### config.mk
export PLATFORM = asap7
export DESIGN_NAME = lag_window
export DESIGN_NICKNAME = d
export VERILOG_FILES = /design/src/rtl/lpc_pkg.sv /design/src/rtl/mpy_32.sv /design/src/rtl/lag_window.sv
export SDC_FILE = /design/constraint.sdc
export NUM_CORES = 2
export LEC_CHECK = 0
export ABC_AREA = 1
export BUFFER_PORTS_ARGS = -buffer_cell BUFx2_ASAP7_75t_R
export CAP_MARGIN = 5
export CORE_ASPECT_RATIO = 1.2
export CORE_UTILIZATION = 65
export CORNER = BC
export DETAILED_ROUTE_END_ITERATION = 12
export GPL_ROUTABILITY_DRIVEN = 1
export PLACE_DENSITY = 0.93
export SKIP_CTS_REPAIR_TIMING = 1
export SLEW_MARGIN = 10
export SYNTH_ARGS = -nofsm -noshare
export SYNTH_HDL_FRONTEND = slang
export SYNTH_SLANG_ARGS = --single-unit
### constraint.sdc
# times in ps, capacitances in fF
create_clock -name clk -period 2070 [get_ports clk]
set_input_delay 207 -clock clk [delete_from_list [all_inputs] [get_ports clk]]
set_output_delay 207 -clock clk [all_outputs]
set_load 5 [all_outputs]
### src/rtl/lpc_pkg.sv
// Shared G.729 LPC basic operators (saturating 16/32-bit arithmetic) and lag-window constants.
package lpc_pkg;

    localparam int ORDER = 10;

    localparam logic signed [31:0] MAX_32 = 32'sh7FFF_FFFF;
    localparam logic signed [31:0] MIN_32 = 32'sh8000_0000;

    localparam logic signed [15:0] LAG_H [0:9] = '{
        16'sd32728, 16'sd32619, 16'sd32438, 16'sd32187, 16'sd31867,
        16'sd31480, 16'sd31029, 16'sd30517, 16'sd29946, 16'sd29321
    };
    localparam logic signed [15:0] LAG_L [0:9] = '{
        16'sd11904, 16'sd17280, 16'sd30720, 16'sd25856, 16'sd24192,
        16'sd28992, 16'sd24384, 16'sd7360,  16'sd19520, 16'sd14784
    };

    typedef enum logic [2:0] {
        S_IDLE, S_READ, S_WAIT, S_CALC, S_WRITE, S_DONE
    } lag_state_e;

    function automatic logic signed [31:0] sat32(input logic signed [33:0] v);
        if (v > 34'sd2147483647)  return MAX_32;
        if (v < -34'sd2147483648) return MIN_32;
        return v[31:0];
    endfunction

    function automatic logic signed [31:0] L_add(input logic signed [31:0] a,
                                                 input logic signed [31:0] b);
        return sat32(34'(a) + 34'(b));
    endfunction

    function automatic logic signed [31:0] L_mult(input logic signed [15:0] a,
                                                  input logic signed [15:0] b);
        logic signed [33:0] p;
        p = 34'(a) * 34'(b);
        return sat32(p <<< 1);
    endfunction

    // Only -32768 * -32768 can exceed the 16-bit range after the shift.
    function automatic logic signed [15:0] mult(input logic signed [15:0] a,
                                                input logic signed [15:0] b);
        logic signed [31:0] p;
        p = (32'(a) * 32'(b)) >>> 15;
        if (p > 32'sd32767) return 16'sh7FFF;
        return p[15:0];
    endfunction

    function automatic logic signed [31:0] L_mac(input logic signed [31:0] acc,
                                                 input logic signed [15:0] a);
        return L_add(acc, 32'(a) <<< 1);
    endfunction

endpackage

### src/rtl/mpy_32.sv
// Double-precision 32x32 multiply in G.729 hi/lo form; purely combinational.
module mpy_32
    import lpc_pkg::*;
(
    input  logic signed [15:0] hi1,
    input  logic signed [15:0] lo1,
    input  logic signed [15:0] hi2,
    input  logic signed [15:0] lo2,
    output logic signed [31:0] result
);

    logic signed [31:0] w_acc0;
    logic signed [31:0] w_acc1;

    always_comb begin
        w_acc0 = L_mult(hi1, hi2);
        w_acc1 = L_mac(w_acc0, mult(hi1, lo2));
        result = L_mac(w_acc1, mult(lo1, hi2));
    end

endmodule

### src/rtl/lag_window.sv
// Lag-windows r[1..ORDER] in place in scratch memory: read, wait, multiply, write back per lag.
module lag_window #(
    parameter logic [11:0] R_BASE = 12'd0,
    parameter int          ORDER  = lpc_pkg::ORDER
) (
    input  logic        clk,
    input  logic        reset,
    input  logic        start,
    input  logic [31:0] memIn,
    output logic [11:0] readRequested,
    output logic [11:0] writeRequested,
    output logic [31:0] memOut,
    output logic        writeEn,
    output logic        done
);
    import lpc_pkg::*;

    lag_state_e         r_state;
    logic [3:0]         r_i;
    logic               r_start_q;
    logic               r_start_qq;
    logic [31:0]        r_data;

    logic               w_rise;
    logic signed [15:0] w_hi1;
    logic signed [15:0] w_lo1;
    logic signed [15:0] w_lag_h;
    logic signed [15:0] w_lag_l;
    logic signed [31:0] w_prod;
    logic [11:0]        w_addr;

    assign w_rise = r_start_q & ~r_start_qq;
    assign w_addr = R_BASE + 12'(r_i);

    // L_Extract: lo = (L>>>1) - (hi<<15) is just bits [15:1].
    assign w_hi1 = r_data[31:16];
    assign w_lo1 = {1'b0, r_data[15:1]};

    always_comb begin
        w_lag_h = LAG_H[0];
        w_lag_l = LAG_L[0];
        case (r_i)
            4'd2:    begin w_lag_h = LAG_H[1]; w_lag_l = LAG_L[1]; end
            4'd3:    begin w_lag_h = LAG_H[2]; w_lag_l = LAG_L[2]; end
            4'd4:    begin w_lag_h = LAG_H[3]; w_lag_l = LAG_L[3]; end
            4'd5:    begin w_lag_h = LAG_H[4]; w_lag_l = LAG_L[4]; end
            4'd6:    begin w_lag_h = LAG_H[5]; w_lag_l = LAG_L[5]; end
            4'd7:    begin w_lag_h = LAG_H[6]; w_lag_l = LAG_L[6]; end
            4'd8:    begin w_lag_h = LAG_H[7]; w_lag_l = LAG_L[7]; end
            4'd9:    begin w_lag_h = LAG_H[8]; w_lag_l = LAG_L[8]; end
            4'd10:   begin w_lag_h = LAG_H[9]; w_lag_l = LAG_L[9]; end
            default: begin w_lag_h = LAG_H[0]; w_lag_l = LAG_L[0]; end
        endcase
    end

    mpy_32 u_mpy (
        .hi1    (w_hi1),
        .lo1    (w_lo1),
        .hi2    (w_lag_h),
        .lo2    (w_lag_l),
        .result (w_prod)
    );

    // Read address is parked on R_BASE after READ so it never collides with the write address.
    always_ff @(posedge clk or posedge reset) begin
        if (reset) begin
            r_state        <= S_IDLE;
            r_i            <= 4'd1;
            r_start_q      <= 1'b0;
            r_start_qq     <= 1'b0;
            r_data         <= '0;
            readRequested  <= R_BASE;
            writeRequested <= R_BASE;
            memOut         <= '0;
            writeEn        <= 1'b0;
            done           <= 1'b0;
        end else begin
            r_start_q  <= start;
            r_start_qq <= r_start_q;
            writeEn    <= 1'b0;
            case (r_state)
                S_IDLE: begin
                    if (w_rise) begin
                        r_state       <= S_READ;
                        readRequested <= w_addr;
                    end
                end
                S_READ: begin
                    r_state       <= S_WAIT;
                    readRequested <= R_BASE;
                end
                S_WAIT: begin
                    r_state <= S_CALC;
                    r_data  <= memIn;
                end
                S_CALC: begin
                    r_state        <= S_WRITE;
                    writeEn        <= 1'b1;
                    writeRequested <= w_addr;
                    memOut         <= w_prod;
                end
                S_WRITE: begin
                    if (r_i == 4'(ORDER)) begin
                        r_state <= S_DONE;
                        done    <= 1'b1;
                    end else begin
                        r_state       <= S_READ;
                        r_i           <= r_i + 4'd1;
                        readRequested <= w_addr + 12'd1;
                    end
                end
                S_DONE: begin
                    if (!start) begin
                        r_state        <= S_IDLE;
                        r_i            <= 4'd1;
                        done           <= 1'b0;
                        writeRequested <= R_BASE;
                    end
                end
                default: r_state <= S_IDLE;
            endcase
        end
    end

endmodule
==> results by group <==
Drt
  – DR WL/cell: 2.08 microns
  – Routed Antenna Nets: 0
  – Pre-antenna DRT Iters: 4
  – Post-Route WL: 8.97 mm
  – Via count: 30873
  – Via-to-Cell Ratio: 7.16
  – DRC: 0
  – DRT iter0 DRCs: 772

Yosys
  – Commonest cells post-synth: INVx1, NOR2x1, XOR2x2
  – Post-Synthesis Cells: 4077
  – Most frequent cell after synthesis: INVx1
  – Main synth FF type: DFFASRHQNx1
  – Sequential element share of the synthesized area: under 10%
  – Synth warnings: 1
  – Area share of the largest cell type after synthesis: 18.6%
  – FF+latch count, synth: 83
  – Syn avg cell area: about 0.11 sq um
  – Synthesized area: between 400 and 500 sq um
  – Largest cells by area after synthesis: FAx1, XOR2x2, INVx1
  – Ys async rst share: 100%
  – Distinct cells, synth: 45
  – Area leader, netlist: FAx1

STA
  – Fmax: roughly 700 MHz
  – RSZ-0062 raised after global routing: false
  – Slew @ Worst Pin: 255 ps
  – Worst slew margin: 20.2%
  – Final setup TNS: 0 ps
  – Fin Clk Skew: 3.49 ps
  – Final Max Tran Viols: 0
  – Fin. Hold Viols: 0
  – Fin crit period: roughly 1400 ps
  – Tcrit/Tclk final: about two thirds
  – Final setup fails: 0

Global route
  – Largest net degree at the start of global routing: 61
  – M2 GRT Util: 28.7%
  – Vias in the first global route: 30398
  – M3 Track Usage GR: 33.1%
  – Global route overflow: 0
  – GR Util M4: around 3.5%
  – First-pass GRT wire length: 14.6 mm
  – GR peak layer: M3
  – GRT Util Overall: around 14%

Critical path
  – Critical path's slowest cell: DFFASRHQNx1
  – WP data required: 2110 ps
  – Worst Setup SP: r_i[3]
  – Critical Path Sink Type: register
  – Max incr delay on CP: roughly 95 ps
  – Crit-path max FO: 52
  – WP data arrival: ~1400 ps
  – CP startpoint kind: register
  – Flop2flop setup slack: between 600 and 700 ps
  – FF-to-FF Start: r_i[3]
  – WS Path Type: reg -> reg

Final layout
  – Antenna cells: 0
  – Util after Layout: 66.3%
  – Layout area overhead: 1.36%
  – Post-route cell area: between 400 and 500 sq um
  – Net count, final: 4531
  – Layout cell share with drive strength beyond 1: 28.4%
  – Post-Layout Cell Count: 4310

Place
  – Post-detail-place hpwl: 7.32 mm
  – Placed cell count: roughly 4300
  – Cell area after placement: 442 sq um
  – Routability Congestion: 0.620
  – Port bufs: 76

Clock network
  – Clk buf depth: 2
  – Root Driver: BUFx8
  – CTS tree: built
  – Clk slew on worst S/H paths: around 16 ps
  – CTS H-tree depth: 3
  – Clock latency on the worst-skew pair: 48 ps
  – Clk sinks: 83
  – Total CTS buffers: 9

Floorplan
  – Core Rows: 105
  – Std-Cell Core Area: between 600 and 700 sq um
  – Die ar.: 784 sq um
  – Die width: about 26 microns
  – Initial Util: 65.4%
  – Top-level port count: 93
  – Die height: roughly 30 microns

Run
  – Maxcap violations: 0

Run status
  – Status: completed

Min path
  – Worst hold path type: reg -> reg
  – Min-Delay Startpoint: r_start_q
==> cell usage in the layout, fill, tap and decap left out, types with 16 or more instances in the layout <==
cell / synthesis / routed
NAND3x1: 22 / 22
AO21x1: 138 / 138
NOR2x1: 435 / 435
DFFASRHQNx1: 83 / 83
AND2x2: 383 / 383
AND3x1: 92 / 92
AO32x1: 39 / 39
MAJx2: 34 / 34
INVx1: 953 / 952
OR2x2: 16 / 16
NAND2x1: 319 / 318
TIEHIx1: 1 / 83
BUFx2: 154 / 76
XNOR2x2: 58 / 58
OAI22x1: 23 / 23
AOI21x1: 180 / 180
OAI21x1: 114 / 114
XOR2x2: 435 / 435
FAx1: 401 / 401
OA21x2: 89 / 89
==> logic make-up after synthesis <==
group	after synthesis	share of synthesized area, %
DFF	83	7.16
buffers and inverters	1141	12.8
other	2	0.0199
AOI/OAI and AO/OA	615	15.4
adders and majority gates	435	19.6
and+or+nand+nor	1307	26.9
xor gates and xnor gates	494	18.0
==> registers in the layout, summed over array words and instances, names as in the netlist <==
signal          count
memOut             32
r_data             31
readRequested       5
r_i                 4
writeRequested      4
r_state             3
done                1
r_start_q           1
r_start_qq          1
writeEn             1
==> layer usage <==
layer,part of all wire (%),wire length (microns)
M2,27,2440
M3,56,4990
M4,14,1230
M5,3.2,288
M6,0.089,8
M7,0.14,13
==> final cells by class <==
type,count,area [sq um]
flip-flops and latches,83,31.5
clock buffers,9,1.57
inverters,965,42.5
well taps,210,6.12
fillers,2940,227
multi-input cells,2851,351
clock inverters,7,1.33
tie cells,98,4.29
repair buffers,87,6.62
==> final timing paths <==
path | cells after the start | endpoint
hold reg to reg | 1 | r_start_qq
min in group asynchronous | 2 | memOut[1]
setup reg to reg | 53 | memOut[1]
setup / recovery | 53 | memOut[1]
max in group asynchronous | 3 | r_data[24]
hold / removal | 1 | r_start_qq
==> critical path: cells and delay by family, from the launching register on <==
kind / cells / cell delay, ps
fa+ha+maj: 5 / 209
flops: 1 / 95
xor+xnor: 4 / 117
simple gates: 18 / 392
buf+inv: 10 / 212
compound gates: 16 / 305
==> stage by stage <==
step / worst slack (ps) / hold slack (ps)
global route: 623 / 34.6
global placement: 707 / 34.4
CTS: 689 / 34.7
finish: 669 / 33.6
detailed placement: 698 / 36.6
floorplan: 923 / 34.2
Power is not shown: default switching activity piles up to over one toggle a cycle in this logic, so the estimate is an artifact.
